This run uses the ASAP7 PDK with modified .lib files. The gates' delay, capacitance and power values were changed, so the results differ from those of the original ASAP7. The other PDK files (.lef, .gds, wire RC) are unchanged.

--- src/rtl/id_ex_stage_if.sv ---
// ID/EX stage bus: ID-side decode inputs, forwarding sources, pipeline control
// and the registered ALU-facing outputs.
interface id_ex_stage_if;
  logic        id_valid;
  logic [5:0]  id_opcode, id_funct;
  logic [4:0]  id_rs, id_rt, id_rd, id_shamt;
  logic [15:0] id_imm;
  logic [31:0] id_rs_val, id_rt_val;
  logic        exmem_wen;
  logic [4:0]  exmem_rd;
  logic [31:0] exmem_result;
  logic        memwb_wen;
  logic [4:0]  memwb_rd;
  logic [31:0] memwb_result;
  logic        stall_in, flush_in;
  logic        hazard_stall;
  logic        ex_valid;
  logic [31:0] ex_op1, ex_op2;
  logic [4:0]  ex_operation, ex_shamt, ex_dest;
  logic        ex_regwrite, ex_illegal;

  modport master (
    output id_valid, id_opcode, id_funct, id_rs, id_rt, id_rd, id_shamt, id_imm,
           id_rs_val, id_rt_val, exmem_wen, exmem_rd, exmem_result,
           memwb_wen, memwb_rd, memwb_result, stall_in, flush_in,
    input  hazard_stall, ex_valid, ex_op1, ex_op2, ex_operation, ex_shamt,
           ex_dest, ex_regwrite, ex_illegal
  );

  modport slave (
    input  id_valid, id_opcode, id_funct, id_rs, id_rt, id_rd, id_shamt, id_imm,
           id_rs_val, id_rt_val, exmem_wen, exmem_rd, exmem_result,
           memwb_wen, memwb_rd, memwb_result, stall_in, flush_in,
    output hazard_stall, ex_valid, ex_op1, ex_op2, ex_operation, ex_shamt,
           ex_dest, ex_regwrite, ex_illegal
  );
endinterface

--- src/rtl/id_ex_stage.sv ---
// ID/EX stage: decode into ALU operation/operands with EX/MEM and MEM/WB
// forwarding, load-use style bubble on a dependency with the EX instruction.
module id_ex_stage (
  input logic         clk,
  input logic         rst,
  id_ex_stage_if.slave bus
);
  typedef struct packed {
    logic [4:0]  op;
    logic [31:0] op1;
    logic [31:0] op2;
    logic [4:0]  shamt;
    logic [4:0]  dest;
    logic        regwrite;
    logic        illegal;
  } ex_t;

  ex_t         dec, ex_d, ex_q;
  logic        ex_valid_d, ex_valid_q;
  logic        uses_rs, uses_rt, wr, hazard;
  logic [31:0] rs_fwd, rt_fwd, imm_s, imm_z;

  always_comb begin
    rs_fwd = bus.id_rs_val;
    if (bus.id_rs == 5'd0) rs_fwd = '0;
    else if (bus.exmem_wen && bus.exmem_rd == bus.id_rs) rs_fwd = bus.exmem_result;
    else if (bus.memwb_wen && bus.memwb_rd == bus.id_rs) rs_fwd = bus.memwb_result;
    rt_fwd = bus.id_rt_val;
    if (bus.id_rt == 5'd0) rt_fwd = '0;
    else if (bus.exmem_wen && bus.exmem_rd == bus.id_rt) rt_fwd = bus.exmem_result;
    else if (bus.memwb_wen && bus.memwb_rd == bus.id_rt) rt_fwd = bus.memwb_result;
  end

  assign imm_s = {{16{bus.id_imm[15]}}, bus.id_imm};
  assign imm_z = {16'h0, bus.id_imm};

  always_comb begin
    dec     = '0;
    uses_rs = 1'b0;
    uses_rt = 1'b0;
    wr      = 1'b0;
    case (bus.id_opcode)
      6'h00: begin
        dec.dest = bus.id_rd;
        case (bus.id_funct)
          6'h20, 6'h21, 6'h24, 6'h25, 6'h27, 6'h2A, 6'h2B: begin
            dec.op1 = rs_fwd; dec.op2 = rt_fwd;
            uses_rs = 1'b1; uses_rt = 1'b1; wr = 1'b1;
            case (bus.id_funct)
              6'h24:   dec.op = 5'd4;
              6'h25:   dec.op = 5'd2;
              6'h27:   dec.op = 5'hA;
              6'h2A:   dec.op = 5'd8;
              6'h2B:   dec.op = 5'd9;
              default: dec.op = 5'd3;
            endcase
          end
          // ALU subtracts Op2-Op1, so rs/rt are swapped to get rs-rt
          6'h22, 6'h23: begin
            dec.op = 5'd5; dec.op1 = rt_fwd; dec.op2 = rs_fwd;
            uses_rs = 1'b1; uses_rt = 1'b1; wr = 1'b1;
          end
          6'h00, 6'h02: begin
            dec.op = bus.id_funct[1] ? 5'd7 : 5'd6;
            dec.op2 = rt_fwd; dec.shamt = bus.id_shamt;
            uses_rt = 1'b1; wr = 1'b1;
          end
          6'h08: begin
            dec.op = 5'hB; dec.op2 = rs_fwd; uses_rs = 1'b1;
          end
          default: begin
            dec.illegal = 1'b1; dec.dest = '0;
          end
        endcase
      end
      6'h08, 6'h09, 6'h23: begin
        dec.op = 5'd3; dec.op1 = rs_fwd; dec.op2 = imm_s; uses_rs = 1'b1; wr = 1'b1;
      end
      6'h0A, 6'h0B: begin
        dec.op = bus.id_opcode[0] ? 5'd9 : 5'd8;
        dec.op1 = rs_fwd; dec.op2 = imm_s; uses_rs = 1'b1; wr = 1'b1;
      end
      6'h0C, 6'h0D: begin
        dec.op = bus.id_opcode[0] ? 5'd2 : 5'd4;
        dec.op1 = rs_fwd; dec.op2 = imm_z; uses_rs = 1'b1; wr = 1'b1;
      end
      6'h0F: begin
        dec.op = 5'd1; dec.op2 = imm_z; wr = 1'b1;
      end
      6'h2B: begin
        dec.op = 5'd3; dec.op1 = rs_fwd; dec.op2 = imm_s; uses_rs = 1'b1; uses_rt = 1'b1;
      end
      6'h04, 6'h05: begin
        dec.op = 5'd5; dec.op1 = rt_fwd; dec.op2 = rs_fwd; uses_rs = 1'b1; uses_rt = 1'b1;
      end
      default: dec.illegal = 1'b1;
    endcase
    if (!dec.illegal && bus.id_opcode != 6'h00) dec.dest = bus.id_rt;
    dec.regwrite = wr && (dec.dest != 5'd0);
  end

  assign hazard = bus.id_valid && ex_valid_q && ex_q.regwrite && (ex_q.dest != 5'd0) &&
                  ((uses_rs && bus.id_rs == ex_q.dest) || (uses_rt && bus.id_rt == ex_q.dest));

  // Bubbles and flushes clear the control fields only; operand fields are don't-care
  always_comb begin
    ex_d       = ex_q;
    ex_valid_d = ex_valid_q;
    if (bus.flush_in || (!bus.stall_in && hazard)) begin
      ex_valid_d = 1'b0; ex_d.regwrite = 1'b0; ex_d.op = '0; ex_d.illegal = 1'b0;
    end else if (!bus.stall_in) begin
      ex_d       = dec;
      ex_valid_d = bus.id_valid;
      if (!bus.id_valid) begin
        ex_d.regwrite = 1'b0; ex_d.op = '0; ex_d.illegal = 1'b0;
      end
    end
  end

  always_ff @(posedge clk or posedge rst) begin
    if (rst) begin
      ex_q       <= '0;
      ex_valid_q <= 1'b0;
    end else begin
      ex_q       <= ex_d;
      ex_valid_q <= ex_valid_d;
    end
  end

  assign bus.hazard_stall = hazard;
  assign bus.ex_valid     = ex_valid_q;
  assign bus.ex_op1       = ex_q.op1;
  assign bus.ex_op2       = ex_q.op2;
  assign bus.ex_operation = ex_q.op;
  assign bus.ex_shamt     = ex_q.shamt;
  assign bus.ex_dest      = ex_q.dest;
  assign bus.ex_regwrite  = ex_q.regwrite;
  assign bus.ex_illegal   = ex_q.illegal;
endmodule

--- src/flat_wrapper.sv ---
// flat-port wrapper written by rule: the top's interface ports become plain ports
module id_ex_stage_flat 
  (clk, rst, bus_id_valid, bus_id_opcode, bus_id_funct, bus_id_rs, bus_id_rt, bus_id_rd, bus_id_shamt, bus_id_imm, bus_id_rs_val, bus_id_rt_val, bus_exmem_wen, bus_exmem_rd, bus_exmem_result, bus_memwb_wen, bus_memwb_rd, bus_memwb_result, bus_stall_in, bus_flush_in, bus_hazard_stall, bus_ex_valid, bus_ex_op1, bus_ex_op2, bus_ex_operation, bus_ex_shamt, bus_ex_dest, bus_ex_regwrite, bus_ex_illegal);
  id_ex_stage_if bus_i ();
  input logic clk;
  input logic rst;
  input wire logic [$bits(bus_i.id_valid)-1:0] bus_id_valid;
  input wire logic [$bits(bus_i.id_opcode)-1:0] bus_id_opcode;
  input wire logic [$bits(bus_i.id_funct)-1:0] bus_id_funct;
  input wire logic [$bits(bus_i.id_rs)-1:0] bus_id_rs;
  input wire logic [$bits(bus_i.id_rt)-1:0] bus_id_rt;
  input wire logic [$bits(bus_i.id_rd)-1:0] bus_id_rd;
  input wire logic [$bits(bus_i.id_shamt)-1:0] bus_id_shamt;
  input wire logic [$bits(bus_i.id_imm)-1:0] bus_id_imm;
  input wire logic [$bits(bus_i.id_rs_val)-1:0] bus_id_rs_val;
  input wire logic [$bits(bus_i.id_rt_val)-1:0] bus_id_rt_val;
  input wire logic [$bits(bus_i.exmem_wen)-1:0] bus_exmem_wen;
  input wire logic [$bits(bus_i.exmem_rd)-1:0] bus_exmem_rd;
  input wire logic [$bits(bus_i.exmem_result)-1:0] bus_exmem_result;
  input wire logic [$bits(bus_i.memwb_wen)-1:0] bus_memwb_wen;
  input wire logic [$bits(bus_i.memwb_rd)-1:0] bus_memwb_rd;
  input wire logic [$bits(bus_i.memwb_result)-1:0] bus_memwb_result;
  input wire logic [$bits(bus_i.stall_in)-1:0] bus_stall_in;
  input wire logic [$bits(bus_i.flush_in)-1:0] bus_flush_in;
  output wire logic [$bits(bus_i.hazard_stall)-1:0] bus_hazard_stall;
  output wire logic [$bits(bus_i.ex_valid)-1:0] bus_ex_valid;
  output wire logic [$bits(bus_i.ex_op1)-1:0] bus_ex_op1;
  output wire logic [$bits(bus_i.ex_op2)-1:0] bus_ex_op2;
  output wire logic [$bits(bus_i.ex_operation)-1:0] bus_ex_operation;
  output wire logic [$bits(bus_i.ex_shamt)-1:0] bus_ex_shamt;
  output wire logic [$bits(bus_i.ex_dest)-1:0] bus_ex_dest;
  output wire logic [$bits(bus_i.ex_regwrite)-1:0] bus_ex_regwrite;
  output wire logic [$bits(bus_i.ex_illegal)-1:0] bus_ex_illegal;
  assign bus_i.id_valid = bus_id_valid;
  assign bus_i.id_opcode = bus_id_opcode;
  assign bus_i.id_funct = bus_id_funct;
  assign bus_i.id_rs = bus_id_rs;
  assign bus_i.id_rt = bus_id_rt;
  assign bus_i.id_rd = bus_id_rd;
  assign bus_i.id_shamt = bus_id_shamt;
  assign bus_i.id_imm = bus_id_imm;
  assign bus_i.id_rs_val = bus_id_rs_val;
  assign bus_i.id_rt_val = bus_id_rt_val;
  assign bus_i.exmem_wen = bus_exmem_wen;
  assign bus_i.exmem_rd = bus_exmem_rd;
  assign bus_i.exmem_result = bus_exmem_result;
  assign bus_i.memwb_wen = bus_memwb_wen;
  assign bus_i.memwb_rd = bus_memwb_rd;
  assign bus_i.memwb_result = bus_memwb_result;
  assign bus_i.stall_in = bus_stall_in;
  assign bus_i.flush_in = bus_flush_in;
  assign bus_hazard_stall = bus_i.hazard_stall;
  assign bus_ex_valid = bus_i.ex_valid;
  assign bus_ex_op1 = bus_i.ex_op1;
  assign bus_ex_op2 = bus_i.ex_op2;
  assign bus_ex_operation = bus_i.ex_operation;
  assign bus_ex_shamt = bus_i.ex_shamt;
  assign bus_ex_dest = bus_i.ex_dest;
  assign bus_ex_regwrite = bus_i.ex_regwrite;
  assign bus_ex_illegal = bus_i.ex_illegal;
  id_ex_stage u_core (.clk(clk), .rst(rst), .bus(bus_i));
endmodule
--- config.mk ---
export PLATFORM = asap7
export DESIGN_NAME = id_ex_stage_flat
export DESIGN_NICKNAME = d
export VERILOG_FILES = /design/src/rtl/id_ex_stage_if.sv /design/src/rtl/id_ex_stage.sv /design/src/flat_wrapper.sv
export SDC_FILE = /design/constraint.sdc
export NUM_CORES = 1
export LEC_CHECK = 0
export ABC_AREA = 0
export BC_NLDM_LIB_FILES = /design/modified/asap7sc7p5t_AO_RVT_FF_nldm_211120.lib /design/modified/asap7sc7p5t_INVBUF_RVT_FF_nldm_220122.lib /design/modified/asap7sc7p5t_OA_RVT_FF_nldm_211120.lib /design/modified/asap7sc7p5t_SIMPLE_RVT_FF_nldm_211120.lib /design/modified/asap7sc7p5t_SEQ_RVT_FF_nldm_220123.lib
export BUFFER_PORTS_ARGS = -buffer_cell BUFx2_ASAP7_75t_R
export CAP_MARGIN = 20
export CORE_MARGIN = 1
export CORE_UTILIZATION = 35
export CORNER = BC
export CTS_BUF_LIST = BUFx2_ASAP7_75t_R
export DETAILED_ROUTE_END_ITERATION = 12
export GPL_TIMING_DRIVEN = 0
export PLACE_DENSITY = 0.69
export SYNTH_ARGS = -nofsm -noshare
export SYNTH_HDL_FRONTEND = slang
export SYNTH_SLANG_ARGS = --single-unit
--- constraint.sdc ---
# times in ps, capacitances in fF
create_clock -name clk -period 650 [get_ports clk]
set_clock_uncertainty 10 [all_clocks]
set_input_delay 0 -clock clk [delete_from_list [all_inputs] [get_ports clk]]
set_output_delay 0 -clock clk [all_outputs]
set_load 1 [all_outputs]
--- asap7_excerpts/config.mk ---
# From asap7/config.mk (excerpt)
# The design's config.mk overrides what is set with ?=.
export DONT_USE_CELLS          = *x1p*_ASAP7* *xp*_ASAP7*
export DONT_USE_CELLS          += SDF* ICG*
export IO_PLACER_H             ?= M4
export IO_PLACER_V             ?= M5
export PLACE_DENSITY ?= 0.60
export MIN_ROUTING_LAYER       ?= M2
export MIN_CLK_ROUTING_LAYER   ?= M4
export MAX_ROUTING_LAYER       ?= M7
--- asap7_excerpts/tech.lef ---
# From asap7/lef/asap7_tech_1x_201209.lef (excerpt)
LAYER M1
  TYPE ROUTING ;
  DIRECTION VERTICAL ;
  PITCH 0.036 ;
  WIDTH 0.018 ;
END M1
LAYER M2
  TYPE ROUTING ;
  DIRECTION HORIZONTAL ;
  WIDTH 0.018 ;
  PITCH 0.045 0.036 ;
END M2
LAYER M3
  TYPE ROUTING ;
  DIRECTION VERTICAL ;
  PITCH 0.036 ;
  WIDTH 0.018 ;
END M3
LAYER M4
  TYPE ROUTING ;
  DIRECTION HORIZONTAL ;
  PITCH 0.048 ;
  WIDTH 0.024 ;
END M4
LAYER M5
  TYPE ROUTING ;
  DIRECTION VERTICAL ;
  PITCH 0.048 ;
  WIDTH 0.024 ;
END M5
LAYER M6
  TYPE ROUTING ;
  DIRECTION HORIZONTAL ;
  PITCH 0.064 ;
  WIDTH 0.032 ;
END M6
LAYER M7
  TYPE ROUTING ;
  DIRECTION VERTICAL ;
  PITCH 0.064 ;
  WIDTH 0.032 ;
  TYPE ROUTING ;
  DIRECTION VERTICAL ;
END M7
# From asap7/lef/asap7sc7p5t_28_R_1x_220121a.lef (excerpt)
SITE asap7sc7p5t
  CLASS CORE ;
  SIZE 0.054 BY 0.270 ;
END asap7sc7p5t
--- asap7_excerpts/setRC.tcl ---
# From asap7/setRC.tcl (excerpt)
# kohm/um and fF/um, for estimates until the routed wires are extracted.
set_layer_rc -layer M2 -resistance 4.62311E-02 -capacitance 1.84542E-01
set_layer_rc -layer M3 -resistance 3.63251E-02 -capacitance 1.53955E-01
set_layer_rc -layer M4 -resistance 2.03083E-02 -capacitance 1.89434E-01
set_layer_rc -layer M5 -resistance 1.93005E-02 -capacitance 1.71593E-01
set_layer_rc -layer M6 -resistance 1.18619E-02 -capacitance 1.76146E-01
set_layer_rc -layer M7 -resistance 1.25311E-02 -capacitance 1.47030E-01
set_wire_rc -signal -resistance 3.23151E-02 -capacitance 1.73323E-01
set_wire_rc -clock -resistance 5.13971E-02 -capacitance 1.44549E-01
--- asap7_excerpts/modified/cells.lib ---
/* modified .lib (not the original values) */
/* An excerpt, not the whole library; the values are the modified ones that the flow read. It holds,
   for a selection of cell families, the type with the most instances after synthesis of run 1. It
   also covers part of the worst setup path after layout of run 1. Delay tables are given for some
   arcs of that path, cut to the rows and columns near its slews and loads. Of an arc's conditions,
   only those that set its delay on the path are kept. The other tables are samples, cut to their
   first index points. All files have the units and conditions of the first. Everything else is left
   out. */
/* /design/modified/asap7sc7p5t_AO_RVT_FF_nldm_211120.lib (modified) */
library (asap7sc7p5t_AO_RVT_FF_nldm_211120) {
  delay_model : table_lookup;
  capacitive_load_unit (1,ff);
  leakage_power_unit : "1pW";
  time_unit : "1ps";
  voltage_unit : "1V";
  nom_voltage : 0.77;
  lu_table_template (delay_template_7x7_x1) {
    variable_1 : input_net_transition;
    variable_2 : total_output_net_capacitance;
  }
  cell (AO21x1_ASAP7_75t_R) {
    area : 0.08748;
    leakage_power () {
      value : 61.5113;
    }
    pin (Y) {
      direction : output;
      function : "(A1 * A2) + (B)";
      max_capacitance : 46.08;
      timing () {
        related_pin : "B";
        timing_sense : positive_unate;
        timing_type : combinational;
        when : "(!A1 * A2)";
        cell_fall (delay_template_7x7_x1) {
          index_1 ("5, 10");
          index_2 ("0.72, 1.44");
          values ( \
            "16.1848, 18.5424", \
            "17.3888, 19.7482" \
          );
        }
      }
    }
    pin (A1) {
      direction : input;
      capacitance : 0.514607;
    }
    pin (A2) {
      direction : input;
      capacitance : 0.526364;
    }
    pin (B) {
      direction : input;
      capacitance : 0.526604;
    }
  }
}
/* /design/modified/asap7sc7p5t_INVBUF_RVT_FF_nldm_220122.lib (modified) */
library (asap7sc7p5t_INVBUF_RVT_FF_nldm_211120) {
  lu_table_template (delay_template_7x7_x1) {
    variable_1 : input_net_transition;
    variable_2 : total_output_net_capacitance;
  }
  power_lut_template (power_template_7x7_x1) {
    variable_1 : input_transition_time;
    variable_2 : total_output_net_capacitance;
  }
  cell (BUFx2_ASAP7_75t_R) {
    area : 0.0729;
    leakage_power () {
      value : 61.7548;
    }
    pin (Y) {
      direction : output;
      function : "A";
      max_capacitance : 92.16;
      internal_power () {
        related_pin : "A";
        rise_power (power_template_7x7_x1) {
          index_1 ("5, 10");
          index_2 ("1.44, 2.88, 5.76");
          values ( \
            "0.360491, 0.376942, 0.394403", \
            "0.349701, 0.364026, 0.380648" \
          );
        }
      }
    }
    pin (A) {
      direction : input;
      capacitance : 0.41547;
    }
  }
  cell (BUFx3_ASAP7_75t_R) {
    area : 0.08748;
    pin (Y) {
      direction : output;
      function : "A";
      max_capacitance : 92.16;
      timing () {
        related_pin : "A";
        timing_sense : positive_unate;
        timing_type : combinational;
        cell_fall (delay_template_7x7_x1) {
          index_1 ("5, 10");
          index_2 ("5.76, 11.52");
          values ( \
            "17.8223, 23.0038", \
            "19.5592, 24.7428" \
          );
        }
      }
    }
    pin (A) {
      direction : input;
      capacitance : 0.499329;
    }
  }
  cell (INVx1_ASAP7_75t_R) {
    area : 0.04374;
    leakage_power () {
      value : 15.9819;
    }
    pin (Y) {
      direction : output;
      function : "!A";
      max_capacitance : 46.08;
      timing () {
        related_pin : "A";
        timing_sense : negative_unate;
        timing_type : combinational;
        cell_rise (delay_template_7x7_x1) {
          index_1 ("5, 10");
          index_2 ("0.72, 1.44");
          values ( \
            "3.4492, 4.76071", \
            "4.43076, 5.87751" \
          );
        }
      }
    }
    pin (A) {
      direction : input;
      capacitance : 0.717902;
    }
  }
}
/* /design/modified/asap7sc7p5t_OA_RVT_FF_nldm_211120.lib (modified) */
library (asap7sc7p5t_OA_RVT_FF_nldm_211120) {
  lu_table_template (delay_template_7x7_x1) {
    variable_1 : input_net_transition;
    variable_2 : total_output_net_capacitance;
  }
  power_lut_template (power_template_7x7_x1) {
    variable_1 : input_transition_time;
    variable_2 : total_output_net_capacitance;
  }
  cell (OA21x2_ASAP7_75t_R) {
    area : 0.10206;
    leakage_power () {
      value : 55.6447;
    }
    pin (Y) {
      direction : output;
      function : "(A1 * B) + (A2 * B)";
      max_capacitance : 92.16;
      timing () {
        related_pin : "B";
        timing_sense : positive_unate;
        timing_type : combinational;
        when : "(A1 * A2)";
        cell_fall (delay_template_7x7_x1) {
          index_1 ("5, 10, 20");
          index_2 ("1.44, 2.88");
          values ( \
            "11.969, 13.9695", \
            "13.5698, 15.5456", \
            "16.505, 18.5166" \
          );
        }
      }
      internal_power () {
        related_pin : "B";
        when : "(!A1 * A2)";
        rise_power (power_template_7x7_x1) {
          index_1 ("5, 10, 20");
          index_2 ("1.44, 2.88, 5.76");
          values ( \
            "0.234366, 0.245212, 0.257298", \
            "0.227998, 0.238124, 0.250852", \
            "0.222864, 0.23011, 0.234574" \
          );
        }
      }
    }
    pin (A1) {
      direction : input;
      capacitance : 0.556521;
    }
    pin (A2) {
      direction : input;
      capacitance : 0.583641;
    }
    pin (B) {
      direction : input;
      capacitance : 0.572689;
    }
  }
}
/* /design/modified/asap7sc7p5t_SIMPLE_RVT_FF_nldm_211120.lib (modified) */
library (asap7sc7p5t_SIMPLE_RVT_FF_nldm_250407) {
  lu_table_template (delay_template_7x7) {
    variable_1 : input_net_transition;
    variable_2 : total_output_net_capacitance;
  }
  cell (AND2x2_ASAP7_75t_R) {
    area : 0.08748;
    cell_leakage_power : 85.9061;
    leakage_power () {
      value : 85.9061;
    }
    pin (Y) {
      direction : output;
      function : "(A * B)";
      max_capacitance : 92.16;
      timing () {
        related_pin : "A";
        timing_sense : positive_unate;
        timing_type : combinational;
        cell_rise (delay_template_7x7) {
          index_1 ("5, 10");
          index_2 ("1.44, 2.88, 5.76");
          values ( \
            "10.4085, 12.1907, 15.2651", \
            "11.1032, 12.8837, 15.9541" \
          );
        }
      }
    }
    pin (A) {
      direction : input;
      capacitance : 0.537251;
    }
    pin (B) {
      direction : input;
      capacitance : 0.54816;
    }
  }
  cell (NAND2x1_ASAP7_75t_R) {
    area : 0.08748;
    cell_leakage_power : 46.7346;
    leakage_power () {
      value : 46.7346;
    }
    pin (Y) {
      direction : output;
      function : "(!A) + (!B)";
      max_capacitance : 46.08;
      timing () {
        related_pin : "A";
        timing_sense : negative_unate;
        timing_type : combinational;
        cell_rise (delay_template_7x7) {
          index_1 ("5, 10, 20");
          index_2 ("0.72, 1.44");
          values ( \
            "5.58356, 7.02518", \
            "6.76367, 8.2139", \
            "8.8519, 10.5774" \
          );
        }
      }
    }
    pin (A) {
      direction : input;
      capacitance : 0.917133;
    }
    pin (B) {
      direction : input;
      capacitance : 0.918467;
    }
  }
  cell (NOR2x1_ASAP7_75t_R) {
    area : 0.08748;
    cell_leakage_power : 38.992;
    leakage_power () {
      value : 38.992;
    }
    pin (Y) {
      direction : output;
      function : "(!A * !B)";
      max_capacitance : 46.08;
      timing () {
        related_pin : "A";
        timing_sense : negative_unate;
        timing_type : combinational;
        cell_rise (delay_template_7x7) {
          index_1 ("5, 10, 20");
          index_2 ("0.72, 1.44");
          values ( \
            "8.03138, 10.2675", \
            "9.47399, 11.7814", \
            "11.3325, 14.0836" \
          );
        }
      }
    }
    pin (A) {
      direction : input;
      capacitance : 1.01318;
    }
    pin (B) {
      direction : input;
      capacitance : 1.0269;
    }
  }
  cell (OR2x2_ASAP7_75t_R) {
    area : 0.08748;
    pin (Y) {
      direction : output;
      function : "(A) + (B)";
      max_capacitance : 92.16;
      timing () {
        related_pin : "B";
        timing_sense : positive_unate;
        timing_type : combinational;
        cell_fall (delay_template_7x7) {
          index_1 ("20, 40");
          index_2 ("1.44, 2.88");
          values ( \
            "24.2715, 27.1239", \
            "29.6663, 32.6226" \
          );
        }
      }
    }
    pin (A) {
      direction : input;
      capacitance : 0.48226;
    }
    pin (B) {
      direction : input;
      capacitance : 0.480515;
    }
  }
  cell (OR5x1_ASAP7_75t_R) {
    area : 0.11664;
    cell_leakage_power : 43.5613;
    leakage_power () {
      value : 43.5613;
    }
    pin (Y) {
      direction : output;
      function : "(A) + (B) + (C) + (D) + (E)";
      max_capacitance : 46.08;
    }
    pin (A) {
      direction : input;
      capacitance : 0.476566;
    }
    pin (B) {
      direction : input;
      capacitance : 0.438882;
    }
    pin (C) {
      direction : input;
      capacitance : 0.437198;
    }
    pin (D) {
      direction : input;
      capacitance : 0.437539;
    }
    pin (E) {
      direction : input;
      capacitance : 0.471785;
    }
  }
  cell (TIEHIx1_ASAP7_75t_R) {
    area : 0.04374;
    cell_leakage_power : 0.743768;
    leakage_power () {
      value : 0.743768;
    }
    pin (H) {
      direction : output;
      function : "1";
    }
  }
  cell (XNOR2x2_ASAP7_75t_R) {
    area : 0.16038;
    cell_leakage_power : 118.861;
    leakage_power () {
      value : 118.861;
    }
    pin (Y) {
      direction : output;
      function : "(A * B) + (!A * !B)";
      max_capacitance : 92.16;
      timing () {
        related_pin : "A";
        timing_sense : negative_unate;
        timing_type : combinational;
        when : "!B";
        cell_fall (delay_template_7x7) {
          index_1 ("20, 40");
          index_2 ("1.44, 2.88, 5.76");
          values ( \
            "21.4574, 23.4071, 26.6347", \
            "23.9207, 25.8707, 29.0923" \
          );
        }
      }
    }
    pin (A) {
      direction : input;
      capacitance : 1.08224;
    }
    pin (B) {
      direction : input;
      capacitance : 1.01434;
    }
  }
}
/* /design/modified/asap7sc7p5t_SEQ_RVT_FF_nldm_220123.lib (modified) */
library (asap7sc7p5t_SEQ_RVT_FF_nldm_220123) {
  lu_table_template (delay_template_7x7) {
    variable_1 : input_net_transition;
    variable_2 : total_output_net_capacitance;
  }
  power_lut_template (passive_power_template_7x1) {
    variable_1 : input_transition_time;
  }
  cell (DFFASRHQNx1_ASAP7_75t_R) {
    area : 0.37908;
    leakage_power () {
      value : 91.5221;
    }
    pin (QN) {
      direction : output;
      function : "IQN";
      max_capacitance : 46.08;
      timing () {
        related_pin : "CLK";
        timing_sense : non_unate;
        timing_type : rising_edge;
        cell_rise (delay_template_7x7) {
          index_1 ("10, 20, 40");
          index_2 ("2.88, 5.76");
          values ( \
            "42.5717, 51.1834", \
            "44.9816, 53.5959", \
            "48.4778, 57.0915" \
          );
        }
      }
    }
    pin (CLK) {
      direction : input;
      capacitance : 0.372332;
      internal_power () {
        when : "(!D * !RESETN * !SETN * !QN)";
        rise_power (passive_power_template_7x1) {
          index_1 ("5, 10");
          values ( \
            "0.48837, 0.481304" \
          );
        }
      }
    }
    pin (D) {
      direction : input;
      capacitance : 0.461337;
    }
    pin (RESETN) {
      direction : input;
      capacitance : 0.594153;
    }
    pin (SETN) {
      direction : input;
      capacitance : 0.8617;
    }
    ff (IQN,IQNN) {
      clear : "!SETN";
      clocked_on : "CLK";
      next_state : "!D";
      preset : "!RESETN";
    }
  }
}
(results with the modified .lib)
; Word-level counts from Yosys, hierarchy flattened
; Cells that the tools add are included.
[word_totals]
register_bits = 82
latchBits = 0
ram_bits = 0
romBits = 0
input_bits = 193
output_inout_bits = 83
wordCells = 117
n_memories = 0
[op_classes]
addsub = 0
mul = 0
div = 0
n_lt_le_gt_ge = 0
eq_ne = 29
shifts = 0
n_mux = 34
n_bitwise = 2
reduce_logical = 44
[op_table]
columns = cell, n
row1 = $mux 32, 6
row2 = $pmux 32 s2, 2
row3 = $pmux 32 s4, 1
row4 = $pmux 32 s3, 1
row5 = $mux 81, 1
row6 = $eq 6x6->1 const B, 11
row7 = $eq 6x4->1 const B, 8
row8 = $eq 5x5->1, 6
row9 = $pmux 5 s6, 1
row10 = $mux 5, 5
row11 = $reduce_or 11->1, 2
row12 = $pmux 4 s5, 1
row13 = $pmux 5 s4, 1
row14 = $reduce_or 10->1, 2
row15 = $reduce_or 8->1, 2
row16 = $logic_and 1x1->1, 13
row17 = $eq 6x3->1 const B, 2
row18 = $logic_not 6->1, 2
row19 = $reduce_or 12->1, 1
row20 = $logic_not 5->1, 2
row21 = $mux 10, 1
row22 = $reduce_bool 5->1, 2
row23 = $reduce_or 2->1, 5
row24 = $reduce_or 3->1, 3
row25 = other kinds (15), 28

; Logic depth before layout (Yosys ltp)
; Gate-level depths: netlist of run 1.
[depth]
ltp_word = 12
ltp_mapped = 11
mapped_depth_nobuf = 7

; Worst setup path after synthesis of run 1
; OpenSTA, ideal clock, no wires.
[synth_path]
path_kind = register -> register
start = reg u_core.ex_q, in the netlist u_core.bus.ex_dest[3]
end = reg u_core.ex_q, in the netlist u_core.bus.ex_op1[10]
setup_ps = 4.5
t_arrival_ps = 245.3
t_required_ps = 635.5
path_slack_ps = 390.3
stages_incl_launch_ff = 10
path_buffers = 3
synth_period_minus_slack_ps = 259.7
cell_sequence = DFFASRHQNx1 -> XNOR2x2 -> OR5x1 -> OR2x2 -> AO21x1 -> BUFx3 -> BUFx2 -> BUFx2 -> AO31x2 -> OA21x2
[synth_between]
elab_chain_len = 8
word_cells_on_any_way = 12
classes_between = 2 x eq/ne / 1 x bitwise / 9 x reduce/logical
[synth_rtl]
columns = element, line_no
row1 = start: declaration, id_ex_stage.sv:18  ; ex_t dec, ex_d, ex_q;
row2 = start signal: assignment, id_ex_stage.sv:122  ; ex_q <= '0;
row3 = start signal: assignment, id_ex_stage.sv:125  ; ex_q <= ex_d;
row4 = $eq 5x5->1, id_ex_stage.sv:103  ; ((uses_rs && bus.id_rs == ex_q.dest) || (uses_rt && bus.id_rt == ex_q.dest));
row5 = $logic_and 1x1->1, id_ex_stage.sv:103
row6 = $logic_or 1x1->1, id_ex_stage.sv:103
row7 = $logic_and 1x1->1 *, id_ex_stage.sv:102  ; assign hazard = bus.id_valid && ex_valid_q && ex_q.regwrite && (ex_q.dest != 5'd0) &&
row8 = $logic_and 1x1->1 *, id_ex_stage.sv:109  ; if (bus.flush_in || (!bus.stall_in && hazard)) begin
row9 = $logic_or 1x1->1 *, id_ex_stage.sv:109
row10 = $not 1->1 (no source line) *, --
row11 = $reduce_and 2->1 (no source line) *, --
; Mark *: on every way between the ends. The rest lies on a longest branch, timed or not.
; A chain may end at the register's enable or synchronous reset.

; Worst setup path after layout of run 1
[layout_path]
start = reg u_core.ex_q, in the netlist u_core.bus.ex_dest[1]
end = reg u_core.ex_q, in the netlist u_core.bus.ex_dest[4]
; Same word-level chain as after synthesis.

; Use of the excerpt's cells after synthesis of run 1
[synth_cell_usage]
columns = cell_type, n, area_um2
row1 = INVx1, 107, 4.680
row2 = OA21x2, 96, 9.798
row3 = BUFx2, 84, 6.124
row4 = DFFASRHQNx1, 81, 30.705
row5 = AND2x2, 69, 6.036
row6 = AO21x1, 69, 6.036
row7 = XNOR2x2, 23, 3.689
row8 = NAND2x1, 21, 1.837
row9 = NOR2x1, 13, 1.137
row10 = OR5x1, 7, 0.816
row11 = OR2x2, 6, 0.525
row12 = BUFx3, 5, 0.437
row13 = TIEHIx1, 1, 0.044
row14 = other types (26), 308, 45.140
row15 = total, 890, 117.004

; Cell delays on the worst setup path of the routed design of run 1
; With extracted wires. A load is pins plus wire; the timer also models wire resistance, so a delay can differ from the table's value at that load.
[layout_launch]
path_kind = register -> register
launch_clk_at_ps = 46.2
[layout_path_arcs]
columns = cell_type, arc, edge_in_out, wire_delay_in_ps, in_slew_ps, output_load_fF, arc_delay_ps
row1 = DFFASRHQNx1, CLK -> QN, rise -> rise, 0.0, 23.8, 4.21, 49.3
row2 = XNOR2x2, A -> Y, rise -> fall, 0.7, 32.4, 0.66, 21.9
row3 = OR5x1, D -> Y, fall -> fall, 0.1, 5.3, 1.98, 42.1
row4 = OR2x2, B -> Y, fall -> fall, 0.4, 21.9, 0.62, 23.1
row5 = AO21x1, B -> Y, fall -> fall, 0.0, 7.2, 0.59, 16.3
row6 = BUFx3, A -> Y, fall -> fall, 0.0, 7.0, 7.30, 19.3
row7 = BUFx2, A -> Y, fall -> fall, 0.6, 17.8, 9.99, 29.5
row8 = BUFx2, A -> Y, fall -> fall, 0.2, 32.9, 8.86, 33.3
row9 = AO31x2, A3 -> Y, fall -> fall, 0.3, 28.9, 0.96, 20.6
row10 = OA21x2, B -> Y, fall -> fall, 0.1, 6.5, 0.63, 11.3
row11 = BUFx2, A -> Y, fall -> fall, 0.1, 5.8, 0.75, 13.6
[layout_path_end]
t_arrival_ps = 329.3
t_required_ps = 682.2
path_slack_ps = 352.9

(results with the modified .lib)
==> impl_metrics.tcl, run 1 <==
set metrics [dict create \
    power.density_nw_per_um2 4280 \
    placed_cell_area_um2 144 \
    post_cts_resized 0 \
    wl_per_cell_um 2.49 \
    ys_seq_area_frac 0.262 \
    detailed_place_hpwl_um 3230 \
    synth_top_cell_area_share 0.262 \
    wl_m2_um 1450 \
    grt_max_degree 38 \
    ys_types 39 \
    slew_viol_final 0 \
    syn_avg_cell_area_um2 0.131 \
    post-place-ws_ps 367 \
    fin_ws_ps 353 \
    hold_viol 0 \
    holdWs_ps 4.12 \
    clock-root-buffer "BUFx2" \
    vias_per_cell 7.46 \
    dr.pass1.iters 4 \
    layout_commonest_cell "BUFx2" \
    wl_m4_um 476 \
    clock_path_buffers 2 \
    r2r_end "u_core.bus.ex_dest[4]" \
    synth_comb_area_leader "compound AO/OA/AOI/OAI gates" \
    finish.instance_area_um2 158 \
    cp-start-kind "flip-flop" \
    endpoint "u_core.bus.ex_dest[4]" \
    run_status "finished, final reports clean" \
    critical_path.cell_chain "XNOR2x2 -> OR5x1 -> OR2x2 -> AO21x1 -> BUFx3 -> BUFx2 -> BUFx2 -> AO31x2 -> OA21x2 -> BUFx2" \
    cts_setup_buffers 0 \
    clock_sinks 81 \
    grt_overflow 0 \
    synth_area_um2 117 \
    crit_path_frequent_cell "BUFx2" \
    vias 11601 \
    ctsHtreeMaxLevel 3 \
    synthFlopType "DFFASRHQNx1" \
    yosysTopAreaCell "DFFASRHQNx1" \
    port-buffer-count 257 \
    r2r_slack_ps 353 \
    post-route-drc-count 0 \
    ys_ff_latch 81 \
    die_w_um 20.3 \
    ir_drop_mv 1.28 \
    start_util 0.354 \
    yosys_warnings 1 \
    synth_compound_area_frac 0.438 \
    grtUsageTotal 0.111 \
    cts_tree "done" \
    drv_cap 0 \
    timing.rr.start "u_core.bus.ex_dest[1]" \
    finalWirelength_um 3870 \
    crit_type "reg2reg" \
    synthTopCellsByArea "DFFASRHQNx1 26%, AO31x2 11%, OA21x2 8.4%" \
    timing.final.crit_share 0.457 \
    numCtsBuffers 9 \
    hold_path.class "in2reg" \
    place_congestion 0.611 \
    period_needed_ps 297 \
    fin_setup_tns_ps 0 \
    cp-end-kind "flip-flop" \
    die_h_um 20.3 \
    num_io_pins 276 \
    worst_slew_pin_slew_ps 62.7 \
    drive_gt1_frac 0.589 \
    final_cell_mix "529 x BUFx2, 108 x INVx1, 96 x OA21x2" \
    critPathMaxFanout 10 \
    yosys.area_share.simple 0.147 \
    crit_arrival_ps 329 \
    rsz0062_at_grt "false" \
    dieArea_um2 411 \
    diodes 0 \
    setup_violations 0 \
    fin_nets 1612 \
    reg2reg_depth 10 \
    rows 67 \
    startpoint "u_core.bus.ex_dest[1]" \
    synthCells 890 \
    synth_fa_ha_area_frac 0 \
    ys_async_sr_fraction 1.00 \
    clk_latency_ps 46 \
    grt_pass1_vias 10435 \
    grt_pass1_wl_um 5730 \
    route.m3.wl_um 1740 \
    cp_slowest_stage_delay_ps 49 \
    slew_headroom 0.804 \
    clock.fmax_mhz 3370 \
    syn_to_final_growth_pct 34.8 \
    drtAntennaViolNets 0 \
    synth_xor_area_frac 0.0343 \
    coreArea_um2 330 \
    p_leak_nw 60.7 \
    clkTransAtPathRegs_ps 24 \
    drtIter0Drc 239 \
    cp_slowest_cell "DFFASRHQNx1" \
    fillers 1715 \
    required_ps 682 \
]
[critical path, delay by kind of cell (launching register included)]
family | cells | cell delay, ps
buffers and inverters | 4 | 96
AND/OR/NAND/NOR | 2 | 65
flip-flops | 1 | 49
AO/OA/AOI/OAI | 3 | 48
XOR/XNOR | 1 | 22
[logic make-up after synthesis]
family,Yosys count
DFF,81
buffers and inverters,211
and+or+nand+nor,184
AOI/OAI and AO/OA,387
other,2
xor gates and xnor gates,25
[worst min-delay path by stage]
| stage | from | to | slack [ps] | depth (start not counted) |
|---|---|---|---|---|
| floorplan | bus_id_shamt[0] | u_core.bus.ex_shamt[0] | 6 | 3 |
| global placement | bus_id_shamt[4] | u_core.bus.ex_shamt[4] | 20 | 4 |
| detailed placement | rst | u_core.bus.ex_shamt[3] | 8 | 2 |
| CTS | bus_id_rt_val[29] | u_core.bus.ex_op2[29] | 0.05 | 6 |
| global route | bus_id_imm[8] | u_core.bus.ex_op2[8] | 0.3 | 5 |
| finish | bus_id_imm[8] | u_core.bus.ex_op2[8] | 4 | 5 |
[synth_stat cells (7+ instances only)]
cell           n
AND2x2        69
AND3x1        39
AND4x1        10
AO21x1        69
AO221x1       34
AO222x2       18
AO22x1         7
AO31x2        53
AO32x1        44
AOI21x1       11
AOI22x1       32
BUFx2         84
BUFx6f        10
DFFASRHQNx1   81
INVx1        107
NAND2x1       21
NOR2x1        13
OA211x2       13
OA21x2        96
OR5x1          7
XNOR2x2       23
[cell type report]
| class | instances | area, um^2 | area share |
|---|---|---|---|
| clock inverter | 4 | 0.233 | 0.00148 |
| tap | 134 | 3.91 | 0.0248 |
| multi-input combinational | 596 | 72.4 | 0.459 |
| clock buffer | 9 | 0.656 | 0.00416 |
| buffer | 103 | 9.07 | 0.0575 |
| timing repair buffer | 438 | 32.4 | 0.206 |
| tie | 82 | 3.59 | 0.0227 |
| sequential | 81 | 30.7 | 0.195 |
| inverter | 108 | 4.74 | 0.0300 |
[state kept, by name (all words and copies together) (netlist names)]
signal,count
u_core.bus.ex_valid,1
u_core.bus.ex_op2,32
u_core.bus.ex_op1,32
u_core.bus.ex_regwrite,1
u_core.bus.ex_shamt,5
u_core.bus.ex_illegal,1
u_core.bus.ex_dest,5
u_core.bus.ex_operation,4
[layer usage]
layer	part of all wire	track usage	up-vias
M7	0	0	-
M6	0	0	0
M5	0.054	0.0365	0
M4	0.12	0.0347	219
M3	0.45	0.212	1036
M2	0.37	0.261	6096
M1	-	-	4250
[through the flow]
stage / power, W / std cells / util
2_1_floorplan: 0.000466 / 970 / -
3_3_place_gp: 0.000563 / 1361 / 0.434
3_5_place_dp: 0.000566 / 1363 / 0.435
4_1_cts: 0.000674 / 1550 / 0.477
5_1_grt: 0.000694 / 1555 / 0.478
6_report: 0.000676 / 1555 / 0.478
[where the power goes]
part	switching, W	internal [W]	total, W
Sequential	0.0000121	0.000260	0.000272
Clock	0.0000493	0.0000321	0.0000813
Combinational	0.000109	0.000213	0.000322
[timing repair]
| item | in CTS | in global routing |
|---|---|---|
| setup endpoints to repair | 0 | 0 |
| endpoints found under the hold margin | 125 | 5 |
| hold buffers | 174 | 5 |
No activity file was read; power rests on OpenSTA's default activity.
==> run 2: changes to the inputs <==
- PLACE_DENSITY: 0.69 -> 0.71
- clock period: 650 -> 250 ps (I/O delays scaled with it)
(results with the modified .lib)
==> impl_metrics.tcl, run 2 (synthesis gave the netlist of run 1 again) <==
set metrics [dict create \
    numCtsBuffers 9 \
    fin_ws_ps -5.30 \
    power.density_nw_per_um2 11300 \
    drtIter0Drc 293 \
    fillers 1714 \
    fin_nets 1626 \
    clock-root-buffer "BUFx2" \
    die_h_um 20.3 \
    hold_viol 0 \
    vias 11760 \
    clk_latency_ps 49 \
    grt_max_degree 44 \
    power_w 0.00181 \
    violations "setup timing" \
    drtAntennaViolNets 0 \
    coreArea_um2 330 \
    ir_drop_mv 2.78 \
    finalWirelength_um 3970 \
    clkTransAtPathRegs_ps 28 \
    dr.pass1.iters 5 \
    grt_pass1_wl_um 5800 \
    grtUsageTotal 0.113 \
    place_congestion 0.606 \
    worst_slew_pin_slew_ps 67.0 \
    clock_path_buffers 2 \
    holdWs_ps 2.55 \
    crit_type "reg2reg" \
    clock_sinks 81 \
    syn_to_final_growth_pct 37.5 \
    layout_commonest_cell "BUFx2" \
    required_ps 277 \
    cp-start-kind "flip-flop" \
    crit_arrival_ps 283 \
    slew_headroom 0.791 \
    wl_per_cell_um 2.52 \
    hold_path.class "in2reg" \
    drive_gt1_frac 0.595 \
    rsz0062_at_grt "true" \
    run_status "finished, violations left" \
    period_needed_ps 255 \
    rows 67 \
    dieArea_um2 411 \
    fin_setup_tns_ps -176 \
    grt_overflow 0 \
    num_io_pins 276 \
    die_w_um 20.3 \
    drv_cap 0 \
    grt_pass1_vias 10576 \
    port-buffer-count 257 \
    detailed_place_hpwl_um 3250 \
    ctsHtreeMaxLevel 3 \
    start_util 0.354 \
    cts_tree "done" \
    timing.final.crit_share 1.02 \
    setup_violations 49 \
    vias_per_cell 7.48 \
    clock.fmax_mhz 3920 \
    p_leak_nw 63.9 \
    final_cell_mix "530 x BUFx2, 107 x INVx1, 96 x OA21x2" \
    diodes 0 \
    post-route-drc-count 0 \
    cp-end-kind "flip-flop" \
    critPathMaxFanout 7 \
    slew_viol_final 0 \
]
[run 2: changes by cell type in the layout (fill, tap and decap cells not counted), moves of 2 or more]
cell	before	now
BUFx12f	4	12
BUFx3	5	10
BUFx6f	10	12
INVx3	1	3
[run 2: power breakdown]
part | switching, W | total [W] | internal (W) | leakage, nW
Clock | 0.000139 | 0.000248 | 0.000110 | 0.458
Combinational | 0.000287 | 0.000859 | 0.000571 | 59.0
Sequential | 0.0000314 | 0.000707 | 0.000676 | 4.52
[run 2: critical path, stage by stage (launching register included)]
cell and delay, ps:
DFFASRHQNx1 50, XNOR2x2 21, OR5x1 42, OR2x2 22
AO21x1 18, BUFx6f 17, NAND3x2 11, BUFx12f 19
BUFx6f 16, OA21x2 15
[run 2: worst paths after layout]
| kind | slack [ps] | cells after the start | endpoint | startpoint |
|---|---|---|---|---|
| setup / recovery | -5 | 9 | u_core.bus.ex_op1[13] | u_core.bus.ex_dest[3] |
| hold / removal | 3 | 5 | u_core.bus.ex_op1[13] | bus_id_rt_val[13] |
| setup reg to reg | -5 | 9 | u_core.bus.ex_op1[13] | u_core.bus.ex_dest[3] |
| hold reg to reg | 24 | 1 | u_core.bus.ex_op2[21] | u_core.bus.ex_op2[21] |
| max in group asynchronous | 172 | 8 | u_core.bus.ex_op1[16] | rst |
| min in group asynchronous | 8 | 7 | u_core.bus.ex_shamt[2] | rst |
[run 2: timing repair]
item	in CTS	in global routing
pin swaps	9	2
hold buffers	175	6
endpoints found under the hold margin	162	6
cloned	3	2
setup buffers	6	3
setup endpoints to repair	69	65
gates resized for setup	20	12
[run 2: per-stage QoR]
stage | util | cell area [um^2] | worst slack, ps | instances
CTS | 0.483 | 160 | -0.673 | 1562
global route | 0.487 | 161 | -8.30 | 1572
floorplan | - | 121 | 4.48 | 970
finish | 0.487 | 161 | -5.30 | 1572
detailed placement | 0.436 | 144 | -21.7 | 1363
global placement | 0.434 | 143 | -21.4 | 1361
[run 2: final cells by class]
type	count	area, um^2	share of cell area
clock inverters	4	0.277	0.00172
inverters	108	4.74	0.0295
flip-flops and latches	81	30.7	0.191
plain buffers	101	9.80	0.0609
clock buffers	12	0.875	0.00544
repair buffers	454	34.5	0.214
multi-input cells	596	72.5	0.451
tie cells	82	3.59	0.0223
well taps	134	3.91	0.0243
[run 2: layer usage]
layer	global-route usage	routed length, um
M3	0.224	1820
M6	0	0
M5	0.0354	217
M4	0.0360	546
M7	0	0
M2	0.256	1380
